## src/rtl/haz_pkg.sv

```systemverilog
// Shared types and constants for the scoreboard hazard unit.
package haz_pkg;

    // Default parameter values for the hazard unit.
    localparam int unsigned DEF_NUM_REGS  = 8;
    localparam int unsigned DEF_LOAD_LAT  = 2;
    localparam int unsigned DEF_FLAG_LAT  = 1;
    localparam int unsigned DEF_BR_SHADOW = 1;

    // Counter widths: LOAD_LAT <= 4, FLAG_LAT <= 3, BR_SHADOW <= 3.
    localparam int unsigned REG_CNT_W    = 3;
    localparam int unsigned FLAG_CNT_W   = 2;
    localparam int unsigned SHADOW_CNT_W = 2;
    localparam int unsigned PERF_CNT_W   = 16;

    // Hazard unit control state.
    typedef enum logic [1:0] {
        RUN    = 2'd0,
        STALL  = 2'd1,
        SHADOW = 2'd2
    } haz_state_e;

endpackage

```

## src/rtl/scoreboard_hazard_unit_if.sv

```systemverilog
// Decode-stage <-> hazard unit bundle: decoded instruction fields in,
// pipeline steering and scoreboard bitmap out.
interface scoreboard_hazard_unit_if
    import haz_pkg::*;
#(
    parameter int unsigned NUM_REGS = DEF_NUM_REGS
);
    localparam int unsigned RW = $clog2(NUM_REGS);

    logic                id_valid;
    logic [RW-1:0]       id_rs1;
    logic [RW-1:0]       id_rs2;
    logic                id_rs1_used;
    logic                id_rs2_used;
    logic [RW-1:0]       id_rd;
    logic                id_rd_we;
    logic                id_is_load;
    logic                id_is_branch;
    logic                id_flag_we;

    logic                pc_write;
    logic                if_write;
    logic                idex_flush;
    logic                if_flush;
    logic [NUM_REGS-1:0] busy_regs;

    // Decode stage side.
    modport master (
        output id_valid, id_rs1, id_rs2, id_rs1_used, id_rs2_used,
               id_rd, id_rd_we, id_is_load, id_is_branch, id_flag_we,
        input  pc_write, if_write, idex_flush, if_flush, busy_regs
    );

    // Hazard unit side.
    modport slave (
        input  id_valid, id_rs1, id_rs2, id_rs1_used, id_rs2_used,
               id_rd, id_rd_we, id_is_load, id_is_branch, id_flag_we,
        output pc_write, if_write, idex_flush, if_flush, busy_regs
    );

endinterface

```

## src/rtl/haz_scoreboard.sv

```systemverilog
// Per-register pending-load down-counters plus a flag-pending counter.
// A set loads the latency and wins over the decrement in the same cycle;
// busy outputs are registered copies of (counter != 0).
module haz_scoreboard
    import haz_pkg::*;
#(
    parameter int unsigned NUM_REGS = DEF_NUM_REGS,
    parameter int unsigned LOAD_LAT = DEF_LOAD_LAT,
    parameter int unsigned FLAG_LAT = DEF_FLAG_LAT,
    parameter int unsigned RW       = $clog2(NUM_REGS)
)(
    input  logic                clk,
    input  logic                reset,
    input  logic                set_en,
    input  logic [RW-1:0]       set_idx,
    input  logic                flag_set_en,
    output logic [NUM_REGS-1:0] busy,
    output logic                flag_busy
);

    logic [REG_CNT_W-1:0]  cnt      [NUM_REGS];
    logic [REG_CNT_W-1:0]  cnt_nxt  [NUM_REGS];
    logic [NUM_REGS-1:0]   busy_nxt;
    logic [FLAG_CNT_W-1:0] flag_cnt;
    logic [FLAG_CNT_W-1:0] flag_cnt_nxt;

    // Next counter values: decrement toward zero, a set overrides.
    always_comb begin
        busy_nxt = '0;
        for (int i = 0; i < int'(NUM_REGS); i++) begin
            cnt_nxt[i] = (cnt[i] != '0) ? (cnt[i] - REG_CNT_W'(1)) : '0;
            if (set_en && (set_idx == RW'(i))) begin
                cnt_nxt[i] = REG_CNT_W'(LOAD_LAT);
            end
            busy_nxt[i] = (cnt_nxt[i] != '0);
        end

        flag_cnt_nxt = (flag_cnt != '0) ? (flag_cnt - FLAG_CNT_W'(1)) : '0;
        if (flag_set_en) begin
            flag_cnt_nxt = FLAG_CNT_W'(FLAG_LAT);
        end
    end

    // Counter and busy-bit registers; reset discards all pending entries.
    always_ff @(posedge clk) begin
        if (reset) begin
            cnt       <= '{default: '0};
            busy      <= '0;
            flag_cnt  <= '0;
            flag_busy <= 1'b0;
        end else begin
            cnt       <= cnt_nxt;
            busy      <= busy_nxt;
            flag_cnt  <= flag_cnt_nxt;
            flag_busy <= (flag_cnt_nxt != '0);
        end
    end

endmodule

```

## src/rtl/scoreboard_hazard_unit.sv

```systemverilog
// In-order pipeline hazard unit: stalls decode on RAW/WAW hazards against
// pending loads and on branches waiting for flags, and squashes the
// wrong-path fetch shadow after a branch issues.
// Optional: define HAZ_PERF_CNT_EN to add saturating stall_cycles and
// shadow_cycles performance counters.
module scoreboard_hazard_unit
    import haz_pkg::*;
#(
    parameter int unsigned NUM_REGS  = DEF_NUM_REGS,
    parameter int unsigned LOAD_LAT  = DEF_LOAD_LAT,
    parameter int unsigned FLAG_LAT  = DEF_FLAG_LAT,
    parameter int unsigned BR_SHADOW = DEF_BR_SHADOW
)(
    input  logic                     clk,
    input  logic                     reset,
    scoreboard_hazard_unit_if.slave  bus
`ifdef HAZ_PERF_CNT_EN
    ,
    output logic [PERF_CNT_W-1:0]    stall_cycles,
    output logic [PERF_CNT_W-1:0]    shadow_cycles
`endif
);

    localparam int unsigned RW = $clog2(NUM_REGS);

    haz_state_e              state;
    haz_state_e              state_nxt;
    logic [SHADOW_CNT_W-1:0] shadow_cnt;
    logic [SHADOW_CNT_W-1:0] shadow_cnt_nxt;

    logic [NUM_REGS-1:0]     busy;
    logic                    flag_busy;
    logic                    in_shadow;
    logic                    src_hazard;
    logic                    hazard;
    logic                    issue;
    logic                    load_set;
    logic                    flag_set;

    // Same-cycle hazard detection against the registered scoreboard.
    assign in_shadow  = (state == SHADOW);
    assign src_hazard = (bus.id_rs1_used  && busy[bus.id_rs1])
                     || (bus.id_rs2_used  && busy[bus.id_rs2])
                     || (bus.id_is_branch && flag_busy)
                     || (bus.id_rd_we     && busy[bus.id_rd]);
    assign hazard     = bus.id_valid && !in_shadow && src_hazard;
    assign issue      = bus.id_valid && !in_shadow && !hazard;
    assign load_set   = issue && bus.id_is_load && bus.id_rd_we;
    assign flag_set   = issue && bus.id_flag_we;

    assign bus.busy_regs = busy;

    // Pending-result tracking for registers and flags.
    haz_scoreboard #(
        .NUM_REGS (NUM_REGS),
        .LOAD_LAT (LOAD_LAT),
        .FLAG_LAT (FLAG_LAT),
        .RW       (RW)
    ) u_scoreboard (
        .clk         (clk),
        .reset       (reset),
        .set_en      (load_set),
        .set_idx     (bus.id_rd),
        .flag_set_en (flag_set),
        .busy        (busy),
        .flag_busy   (flag_busy)
    );

    // Control state register; reset aborts STALL/SHADOW immediately.
    always_ff @(posedge clk) begin
        if (reset) begin
            state      <= RUN;
            shadow_cnt <= '0;
        end else begin
            state      <= state_nxt;
            shadow_cnt <= shadow_cnt_nxt;
        end
    end

    // Next-state and pipeline steering outputs.
    always_comb begin
        state_nxt      = state;
        shadow_cnt_nxt = shadow_cnt;
        bus.pc_write   = 1'b1;
        bus.if_write   = 1'b1;
        bus.idex_flush = 1'b0;
        bus.if_flush   = 1'b0;

        case (state)
            RUN, STALL: begin
                if (hazard) begin
                    bus.pc_write   = 1'b0;
                    bus.if_write   = 1'b0;
                    bus.idex_flush = 1'b1;
                end
                if (issue && bus.id_is_branch && (BR_SHADOW > 0)) begin
                    state_nxt      = SHADOW;
                    shadow_cnt_nxt = SHADOW_CNT_W'(BR_SHADOW - 1);
                end else if (hazard) begin
                    state_nxt = STALL;
                end else begin
                    state_nxt = RUN;
                end
            end
            SHADOW: begin
                // Fetch keeps moving on the corrected path; the wrong-path
                // IF/ID contents are squashed and nothing issues.
                bus.if_flush   = 1'b1;
                bus.idex_flush = 1'b1;
                if (shadow_cnt == '0) begin
                    state_nxt = RUN;
                end else begin
                    shadow_cnt_nxt = shadow_cnt - SHADOW_CNT_W'(1);
                end
            end
            default: begin
                state_nxt = RUN;
            end
        endcase
    end

`ifdef HAZ_PERF_CNT_EN
    // Saturating performance counters for stall and shadow cycles.
    always_ff @(posedge clk) begin
        if (reset) begin
            stall_cycles  <= '0;
            shadow_cycles <= '0;
        end else begin
            if (hazard && (stall_cycles != '1)) begin
                stall_cycles <= stall_cycles + PERF_CNT_W'(1);
            end
            if (in_shadow && (shadow_cycles != '1)) begin
                shadow_cycles <= shadow_cycles + PERF_CNT_W'(1);
            end
        end
    end
`endif

endmodule

```

## src/flat_wrapper.sv

```systemverilog
// flat-port wrapper written by rule: the top's interface ports become plain ports
module scoreboard_hazard_unit_flat import haz_pkg::*;
#(
    parameter int unsigned NUM_REGS  = DEF_NUM_REGS,
    parameter int unsigned LOAD_LAT  = DEF_LOAD_LAT,
    parameter int unsigned FLAG_LAT  = DEF_FLAG_LAT,
    parameter int unsigned BR_SHADOW = DEF_BR_SHADOW
)
  (clk, reset, bus_id_valid, bus_id_rs1, bus_id_rs2, bus_id_rs1_used, bus_id_rs2_used, bus_id_rd, bus_id_rd_we, bus_id_is_load, bus_id_is_branch, bus_id_flag_we, bus_pc_write, bus_if_write, bus_idex_flush, bus_if_flush, bus_busy_regs);
  scoreboard_hazard_unit_if #(.NUM_REGS(NUM_REGS)) bus_i ();
  input  logic clk;
  input  logic reset;
  input wire logic [$bits(bus_i.id_valid)-1:0] bus_id_valid;
  input wire logic [$bits(bus_i.id_rs1)-1:0] bus_id_rs1;
  input wire logic [$bits(bus_i.id_rs2)-1:0] bus_id_rs2;
  input wire logic [$bits(bus_i.id_rs1_used)-1:0] bus_id_rs1_used;
  input wire logic [$bits(bus_i.id_rs2_used)-1:0] bus_id_rs2_used;
  input wire logic [$bits(bus_i.id_rd)-1:0] bus_id_rd;
  input wire logic [$bits(bus_i.id_rd_we)-1:0] bus_id_rd_we;
  input wire logic [$bits(bus_i.id_is_load)-1:0] bus_id_is_load;
  input wire logic [$bits(bus_i.id_is_branch)-1:0] bus_id_is_branch;
  input wire logic [$bits(bus_i.id_flag_we)-1:0] bus_id_flag_we;
  output wire logic [$bits(bus_i.pc_write)-1:0] bus_pc_write;
  output wire logic [$bits(bus_i.if_write)-1:0] bus_if_write;
  output wire logic [$bits(bus_i.idex_flush)-1:0] bus_idex_flush;
  output wire logic [$bits(bus_i.if_flush)-1:0] bus_if_flush;
  output wire logic [$bits(bus_i.busy_regs)-1:0] bus_busy_regs;
  assign bus_i.id_valid = bus_id_valid;
  assign bus_i.id_rs1 = bus_id_rs1;
  assign bus_i.id_rs2 = bus_id_rs2;
  assign bus_i.id_rs1_used = bus_id_rs1_used;
  assign bus_i.id_rs2_used = bus_id_rs2_used;
  assign bus_i.id_rd = bus_id_rd;
  assign bus_i.id_rd_we = bus_id_rd_we;
  assign bus_i.id_is_load = bus_id_is_load;
  assign bus_i.id_is_branch = bus_id_is_branch;
  assign bus_i.id_flag_we = bus_id_flag_we;
  assign bus_pc_write = bus_i.pc_write;
  assign bus_if_write = bus_i.if_write;
  assign bus_idex_flush = bus_i.idex_flush;
  assign bus_if_flush = bus_i.if_flush;
  assign bus_busy_regs = bus_i.busy_regs;
  scoreboard_hazard_unit #(.NUM_REGS(NUM_REGS), .LOAD_LAT(LOAD_LAT), .FLAG_LAT(FLAG_LAT), .BR_SHADOW(BR_SHADOW)) u_core (.clk(clk), .reset(reset), .bus(bus_i));
endmodule
```

## config.mk

```make
export PLATFORM = ihp-sg13g2
export DESIGN_NAME = scoreboard_hazard_unit_flat
export DESIGN_NICKNAME = d
export VERILOG_FILES = /design/src/rtl/haz_pkg.sv /design/src/rtl/scoreboard_hazard_unit_if.sv /design/src/rtl/haz_scoreboard.sv /design/src/rtl/scoreboard_hazard_unit.sv /design/src/flat_wrapper.sv
export SDC_FILE = /design/constraint.sdc
export NUM_CORES = 1
export LEC_CHECK = 0
export BUFFER_PORTS_ARGS = -buffer_cell sg13g2_buf_2
export CAP_MARGIN = 20
export CORE_MARGIN = 20
export CORE_UTILIZATION = 50
export DETAILED_ROUTE_END_ITERATION = 6
export PLACE_DENSITY = 0.73
export SLEW_MARGIN = 15
export SYNTH_ARGS = -nofsm -noshare
export SYNTH_HDL_FRONTEND = slang
export SYNTH_SLANG_ARGS = --single-unit
```

## constraint.sdc

```tcl
create_clock -name clk -period 1.3 [get_ports clk]
set_input_delay 0.13 -clock clk [delete_from_list [all_inputs] [get_ports clk]]
set_output_delay 0.13 -clock clk [all_outputs]
set_load 0.005 [all_outputs]
```

==> flow_summary.ini, run 1 <==
[synthesis]
yosysSeqAreaShare = 0.525
synth_common_cells = 39 x dfrbpq_1, 27 x a21oi_1, 23 x nor3_1
syn_area_um2 = 3640
synth.most_common_cell = dfrbpq_1
ys_warn_count = 1
synthFlopType = dfrbpq_1
ys_types = 27
synth_top_area_cell = dfrbpq_1
ys_seq_elements = 39
synthCells = 212
synth_top_area_share = 0.525
synthTopCellsByArea = dfrbpq_1 52%, a21oi_1 6.7%, nor3_1 5.7%
syn_avg_cell_area_um2 = 17.2

[clock_network]
cts_buffer_depth = 2
cts_sinks = 39
cts_tree = built
clk_pin_slew_ps = 40
clock_latency_ps = 230
cts_made_buffers = 9
cts_max_level = 3
cts-root-buf = buf_4
cts_hold_buf = 0

[sta]
setup_ws_ps = -52.1
setup_tns_ps = -116
rsz0062_at_grt = yes
skew_ps = 8.37
drv_fanout = 0
final-max-slew-violation-count = 0
tightest_slew_ps = 299
fmax_ghz = 0.740
finalCritPeriodShare = 1.04
relSlewSlack = 0.881
post-route-min-period_ps = 1350
hold_violations = 0
finalSetupViolCount = 7

[setup_path]
reg2reg_from = u_core.u_scoreboard.busy[1]$_SDFF_PP0_
rr_endpoint = u_core.u_scoreboard.cnt[6]$_SDFF_PP0_
path_class = reg2reg
reg2regPathDepth = 7
critPathArrivalTime_ps = 1420
end_kind = register
reg2reg_slack_ps = -50
path_max_fanout = 4
cp-start-kind = register
critical_path_required_ps = 1370

[power_and_ir_drop]
power_frac_clock = 0.226
power_per_cell_area_nw_per_um2 = 508
swShare = 0.158
ir_worst_vdd_uv = 6240
p_int_uw = 1960
finalPower_uw = 2330
p_comb_frac = 0.070
total_leakage_power_uw = 0.156
power_frac_seq = 0.703
power.switching_uw = 366

[floorplan]
start_util = 0.540
die_area_um2 = 15700
rows = 21
core_area_um2 = 6740
tap_cells = 0
die_w_um = 125
pin_count = 30
die_y_um = 125

[detailed_routing]
ant_nets = 0
viasPerCell = 5.86
drt_iter0_markers = 67
wl_um = 7160
dr.pass1.iters = 4
vias = 1817
wl_per_cell_um = 23.1
remaining_drc_errors = 0

[cells_and_area]
n_antenna_cell = 0
layout.cells.non_filler = 310
area_growth_pct = 25.8
layout-drive-gt1-share = 0.206
ff_latch_area_um2 = 1930
nets = 329
multi_input_comb_area_um2 = 1670
num-fill-cells = 340
postLayoutCoreUtil = 0.679

[grt]
grt_pass1_vias = 1730
track_usage = 0.0633
grt.overflow.total = 0
grt_pass1_wl_um = 10900
grt_max_degree = 9
grt_antenna_before_repair = 0

[hold_path]
hold_start = reset
hold_depth = 2
hold_end = u_core.state[1]$_SDFFE_PP0P_
min_path_type = in2reg

[outcome]
outcome = complete, but fails checks
violations = setup timing

[placement]
io_buffers = 29
place_hpwl_um = 5500
post-place-cells = 289
gp_congestion = 0.478
dpl_worst_slack_ps = 2.00

[flow_run]
drv_cap = 0
[flip-flops by register name (all words and copies together) (netlist names)]
| name | cells |
|---|---|
| u_core.state | 2 |
| u_core.u_scoreboard.flag_cnt | 2 |
| u_core.u_scoreboard.busy | 8 |
| u_core.shadow_cnt | 2 |
| u_core.u_scoreboard.flag_busy | 1 |
| u_core.u_scoreboard.cnt | 24 |
[metrics by stage]
stage          cell area, um^2  hold WS [ps]
2_1_floorplan             3920           249
4_1_cts                   4480          56.8
6_report                  4580          66.8
3_5_place_dp              4250           268
3_3_place_gp              4250           264
5_1_grt                   4580          60.3
[critical path, stage by stage (launching register included)]
cell and delay [ps]:
dfrbpq_2 220, mux4_1 190, nor2b_2 40, buf_1 60, nor3_1 260, buf_1 180
nor4_2 70, nor4_1 160
[cell families (layout without fill, tap and decap cells)]
logic type	count (synthesis)	after routing	share of synthesized area
DFF	39	39	0.525
muxes	8	8	0.0618
and+or+nand+nor	93	93	0.249
buffers and inverters	22	82	0.0374
other	1	39	0.00199
AOI/OAI and AO/OA	49	49	0.125
[per-layer routing]
metal / GRT usage / wire length [um] / vias up
Metal1: - / - / 968
Metal2: 0.171 / 4020 / 787
Metal3: 0.0918 / 2840 / 58
Metal4: 0.000900 / 265 / 4
Metal5: 0 / 35 / -
[power groups by stage]
stage               clock network, uW  registers (uW)  logic (uW)
global route                      583            1630         180
global placement                    0            1650         143
CTS                               545            1630         154
finish                            527            1640         164
detailed placement                  0            1650         145
floorplan                           0            1650        86.4
[final cells by class]
cell class	count	area share
clock inverters	1	0.00119
tie cells	39	0.0618
clock buffers	9	0.0285
inverters	14	0.0166
multi-input cells	150	0.364
flip-flops and latches	39	0.420
repair buffers	58	0.107
[cell usage in the layout (no fill, tap or decap)]
cell and n:
nor3_2 3, and4_2 1, inv_1 15, nand3b_1 1, and3_2 1, or2_1 7
nor4_1 6, buf_4 10, a21o_1 2, nand2_1 3, or3_1 5, or4_1 1
a22oi_1 1, nand3_1 2, and3_1 1, nand2b_1 3, dfrbpq_1 31, buf_2 35
a21oi_1 27, o21ai_1 19, nor3_1 20, nor2b_1 5, nor2b_2 1, mux4_1 4
dfrbpq_2 8, buf_1 22, nor4_2 5, and4_1 2, nor2_1 12, nand4_1 11
mux2_1 4, and2_1 3, tiehi 39
[repair_timing]
| item | in CTS | in global routing |
|---|---|---|
| pin swaps | 6 | 9 |
| setup endpoints to repair | 3 | 28 |
| resized for setup | 11 | 11 |
| setup buffers | 10 | 3 |
[worst max-delay path by stage]
stage | startpoint | to | slack [ps] | depth (start not counted)
floorplan | u_core.u_scoreboard.busy[5]$_SDFF_PP0_ | bus_pc_write | 150 | 6
global placement | bus_id_rd[0] | u_core.u_scoreboard.cnt[2]$_SDFF_PP0_ | 20 | 6
detailed placement | bus_id_rd[0] | u_core.u_scoreboard.cnt[0]$_SDFF_PP0_ | 2 | 6
CTS | u_core.u_scoreboard.busy[3]$_SDFF_PP0_ | bus_if_write | -30 | 6
global route | u_core.u_scoreboard.busy[3]$_SDFF_PP0_ | u_core.u_scoreboard.cnt[6]$_SDFF_PP0_ | -110 | 7
finish | u_core.u_scoreboard.busy[1]$_SDFF_PP0_ | u_core.u_scoreboard.cnt[6]$_SDFF_PP0_ | -50 | 7
(Power assumes the default switching activity.)
==> inputs of run 2 (changes only) <==
Settings changed: CTS_BUF_LIST from default to sg13g2_buf_16.
==> flow_summary.ini, run 2 (synthesis gave the netlist of run 1 again) <==
[setup_path]
critical_path_required_ps = 1330
cpPeakStageDelay_ps = 210
cp-start-kind = register
path_max_fanout = 7
critPathArrivalTime_ps = 1340
path_class = reg2reg
cp_slowest_cell = nand4_1
cpMostUsedCell = buf_1
end_kind = register
crit_chain = mux4_1 -> nor2b_1 -> or3_1 -> buf_1 -> buf_1 -> nand4_1 -> a21oi_1

[cells_and_area]
final_common_cell = tiehi
largest_reg_flops = 24
reg_top3 = u_core.u_scoreboard.cnt: 24 flops, u_core.u_scoreboard.busy: 8 flops
nets = 331
num-fill-cells = 323
final_cell_mix = 39 x tiehi, 32 x buf_2, 31 x dfrbpq_1
largest_register = u_core.u_scoreboard.cnt
n_antenna_cell = 0
postLayoutCoreUtil = 0.716
layout-drive-gt1-share = 0.183
area_growth_pct = 32.6

[detailed_routing]
drt_iter0_markers = 77
wl_um = 7250
viasPerCell = 5.74
remaining_drc_errors = 0
dr.pass1.iters = 4
wl_per_cell_um = 23.2
ant_nets = 0
vias = 1791

[power_and_ir_drop]
total_leakage_power_uw = 0.149
power_per_cell_area_nw_per_um2 = 663
ir_worst_vdd_uv = 4230
finalPower_uw = 3200

[sta]
timing.hold.ws_ps = 134
setup_ws_ps = -15.2
skew_ps = 4.49
finalSetupViolCount = 1
drv_fanout = 0
fmax_ghz = 0.760
finalCritPeriodShare = 1.01
setup_tns_ps = -15.2
rsz0062_at_grt = yes
relSlewSlack = 0.872
hold_violations = 0
final-max-slew-violation-count = 0
post-route-min-period_ps = 1320
tightest_slew_ps = 322

[clock_network]
cts_max_level = 3
cts_sinks = 39
cts_buffer_depth = 2
cts-root-buf = buf_16
cts_tree = built
cts_made_buffers = 9
clock_latency_ps = 160
clk_pin_slew_ps = 20
cts_hold_buf = 0

[outcome]
violations = setup timing
outcome = complete, but fails checks

[placement]
io_buffers = 29
gp_congestion = 0.478
place_hpwl_um = 5500

[floorplan]
rows = 21
core_area_um2 = 6740
die_area_um2 = 15700
tap_cells = 0
die_w_um = 125
pin_count = 30
die_y_um = 125
start_util = 0.540

[grt]
grt_pass1_wl_um = 10800
grt_pass1_vias = 1727
grt_max_degree = 9
track_usage = 0.0633
grt_antenna_before_repair = 0
grt.overflow.total = 0

[flow_run]
drv_cap = 0

[hold_path]
min_path_type = in2reg
## run 2: changes by cell type in the layout (fill, tap and decap cells not counted)
cell and delta:
nor4_2 -3, buf_16 +9, buf_1 +5, nor3_1 +1, nor4_1 +3, buf_4 -9, nor3_2 -1, buf_2 -3
## run 2: path summary, 6_finish.rpt
kind                                                                  from                                          to  slack [ps]  depth (start not counted)
worst max-delay path                u_core.u_scoreboard.busy[7]$_SDFF_PP0_      u_core.u_scoreboard.cnt[19]$_SDFF_PP0_         -20                          7
worst min-delay path                                                 reset                u_core.state[1]$_SDFFE_PP0P_         130                          2
worst max register to register      u_core.u_scoreboard.busy[7]$_SDFF_PP0_      u_core.u_scoreboard.cnt[19]$_SDFF_PP0_         -20                          7
worst min register to register  u_core.u_scoreboard.flag_cnt[0]$_SDFF_PP0_  u_core.u_scoreboard.flag_cnt[1]$_SDFF_PP0_         270                          2
## run 2: through the flow
step	area [um^2]	instances	worst slack (ps)
after CTS	4720	305	-11.6
after floorplan	3920	250	153
final	4830	312	-15.2
after global routing	4830	312	-65.7
after global placement	4250	289	19.3
after detailed placement	4250	289	2.00
## run 2: cell type report
| type | count | area, um^2 | area share |
|---|---|---|---|
| inverters | 14 | 76.2 | 0.0158 |
| clock inverters | 1 | 5.44 | 0.00113 |
| clock buffers | 9 | 408 | 0.0846 |
| multi-input cells | 150 | 1630 | 0.337 |
| flip-flops and latches | 39 | 1930 | 0.399 |
| repair buffers | 60 | 501 | 0.104 |
| tie cells | 39 | 283 | 0.0586 |
## run 2: power by group
part / switching (uW) / internal (uW)
sequential: 4.08 / 1640
combinational: 90.7 / 71.1
clock: 390 / 1010
## run 2: metal layers
metal	wire length [um]	global-route usage
Metal2	4120	0.172
Metal3	2890	0.0920
Metal4	235	0
Metal5	0	0
## run 2: repair_timing
action | in CTS | in global routing
resized for setup | 6 | 9
gates cloned | 0 | 0
endpoints found under the setup margin | 3 | 28
setup buffers | 6 | 7
pin swaps | 5 | 11
## run 2: worst max-delay path: cells and delay by family, from the launching register on
| family | cells | cell delay (ps) |
|---|---|---|
| compound gates | 1 | 130 |
| simple gates | 3 | 450 |
| mux | 1 | 190 |
| buf+inv | 2 | 220 |
| flops | 1 | 200 |
==> inputs of run 3 (changes only) <==
Settings changed: CTS_BUF_LIST sg13g2_buf_16 to sg13g2_buf_2, MAX_ROUTING_LAYER from default to Metal4.
==> flow_summary.ini, run 3 (synthesis gave the netlist of run 1 again) <==
[setup_path]
path_delay_family = simple AND/OR/NAND/NOR gates
reg2reg_from = u_core.u_scoreboard.busy[4]$_SDFF_PP0_
end_kind = register
reg2reg_slack_ps = -70
cpMostUsedCell = buf_1
rr_endpoint = u_core.u_scoreboard.cnt[0]$_SDFF_PP0_
path_max_fanout = 5
cpPeakStageDelay_ps = 220
critPathArrivalTime_ps = 1500
crit_chain = mux4_1 -> a22oi_1 -> buf_1 -> buf_2 -> nand3_1 -> buf_1 -> nor4_2 -> nor4_1
reg2regPathDepth = 8
cp_slowest_cell = dfrbpq_2
critPathBufInv = 3
cp-start-kind = register
path_class = reg2reg
critical_path_required_ps = 1430

[clock_network]
cts_buffer_depth = 2
cts_hold_buf = 0
cts-root-buf = buf_2
cts_sinks = 39
cts_tree = built
clk_pin_slew_ps = 80
clock_latency_ps = 270
cts_max_level = 3
cts_made_buffers = 9

[placement]
place_area_um2 = 4250
gp_congestion = 0.587
place_hpwl_um = 5500
io_buffers = 29

[detailed_routing]
ant_nets = 0
top_layer = Metal4
drt-metal2-wl_um = 3870
viasPerCell = 5.94
wl_metal3_um = 2860
wl_per_cell_um = 23.1
wl_um = 7200
drt_iter0_markers = 126
vias = 1852
dr.pass1.iters = 4
remaining_drc_errors = 0
dr_wl_metal4_um = 460

[outcome]
violations = setup timing
outcome = complete, but fails checks

[floorplan]
start_util = 0.540
die_y_um = 125
core_area_um2 = 6740
pin_count = 30
tap_cells = 0
die_w_um = 125
rows = 21
die_area_um2 = 15700

[sta]
post-route-min-period_ps = 1370
fmax_ghz = 0.732
finalCritPeriodShare = 1.05
finalSetupViolCount = 9
drv_fanout = 0
rsz0062_at_grt = yes
tightest_slew_ps = 272
setup_tns_ps = -297
final-max-slew-violation-count = 0
setup_ws_ps = -65.8
hold_violations = 0
skew_ps = 20.2
relSlewSlack = 0.891

[hold_path]
hold_depth = 2
min_path_type = in2reg
hold_start = reset
hold_end = u_core.state[1]$_SDFFE_PP0P_

[power_and_ir_drop]
total_leakage_power_uw = 0.155
p_int_uw = 1830
p_comb_frac = 0.075
power_per_cell_area_nw_per_um2 = 484
ir_worst_vdd_uv = 3990
swShare = 0.164
power_frac_seq = 0.741
power.switching_uw = 359
power_frac_clock = 0.184

[cells_and_area]
n_antenna_cell = 0
area_growth_pct = 24.4
postLayoutCoreUtil = 0.672
nets = 331
reg_top3 = u_core.u_scoreboard.cnt: 24 flops, u_core.u_scoreboard.busy: 8 flops
largest_register = u_core.u_scoreboard.cnt
layout-drive-gt1-share = 0.196
final_area_um2 = 4530
largest_reg_flops = 24
num-fill-cells = 355
final_cell_mix = 42 x buf_2, 39 x tiehi, 31 x dfrbpq_1
final_common_cell = buf_2

[grt]
grt.overflow.total = 0
grt_max_degree = 9
grt_pass1_wl_um = 10900
track_usage = 0.0894
grt_pass1_vias = 1791
grt_antenna_before_repair = 0

[flow_run]
drv_cap = 0
run 3: worst reg2reg max path: cells and delay by family (launching register included):
kind                   cells  stage delay (ps)
AOI/OAI and AO/OA          1              110
buffers and inverters      3              300
DFF                        1              220
muxes                      1              190
and+or+nand+nor            3              410
run 3: what timing repair did:
action,CTS,global route
endpoints found under the setup margin,3,29
gates resized for setup,11,11
pin swaps,5,11
setup buffers,10,5
run 3: final cells by class:
cell class / count / area, um^2 / area share
flip-flops and latches: 39 / 1930 / 0.425
multi-input cells: 150 / 1640 / 0.362
repair buffers: 60 / 519 / 0.115
tie cells: 39 / 283 / 0.0625
clock buffers: 9 / 81.6 / 0.0180
inverters: 14 / 76.2 / 0.0168
clock inverters: 1 / 5.44 / 0.00120
run 3: per-stage QoR:
stage               std cells  worst slack (ps)  hold slack (ps)  total power, uW
floorplan                 250               153              249             1740
global placement          289              19.3              264             1800
detailed placement        289              2.00              268             1800
CTS                       309             -66.0             24.9             2190
global route              312              -118             18.3             2260
finish                    312             -65.8             40.8             2190
run 3: worst max-delay path by stage:
stage | from | end | slack [ps] | cells past startpoint
after detailed placement | bus_id_rd[0] | u_core.u_scoreboard.cnt[0]$_SDFF_PP0_ | 2 | 6
after global placement | bus_id_rd[0] | u_core.u_scoreboard.cnt[2]$_SDFF_PP0_ | 20 | 6
final | u_core.u_scoreboard.busy[4]$_SDFF_PP0_ | u_core.u_scoreboard.cnt[0]$_SDFF_PP0_ | -70 | 8
after floorplan | u_core.u_scoreboard.busy[5]$_SDFF_PP0_ | bus_pc_write | 150 | 6
after global routing | u_core.u_scoreboard.busy[4]$_SDFF_PP0_ | bus_if_write | -120 | 6
after CTS | u_core.u_scoreboard.busy[1]$_SDFF_PP0_ | bus_if_write | -70 | 6
run 3: power groups by stage:
stage               Clock [uW]  Combinational, uW  Sequential (uW)
floorplan                    0               86.4             1650
global placement             0                143             1650
detailed placement           0                145             1650
CTS                        416                153             1630
global route               457                180             1620
finish                     403                165             1630
run 3: metal layers:
metal / vias to the layer above / track usage
Metal1: 971 / -
Metal2: 808 / 0.170
Metal3: 73 / 0.0927
Metal4: 0 / 0.00390
Metal5: - / -
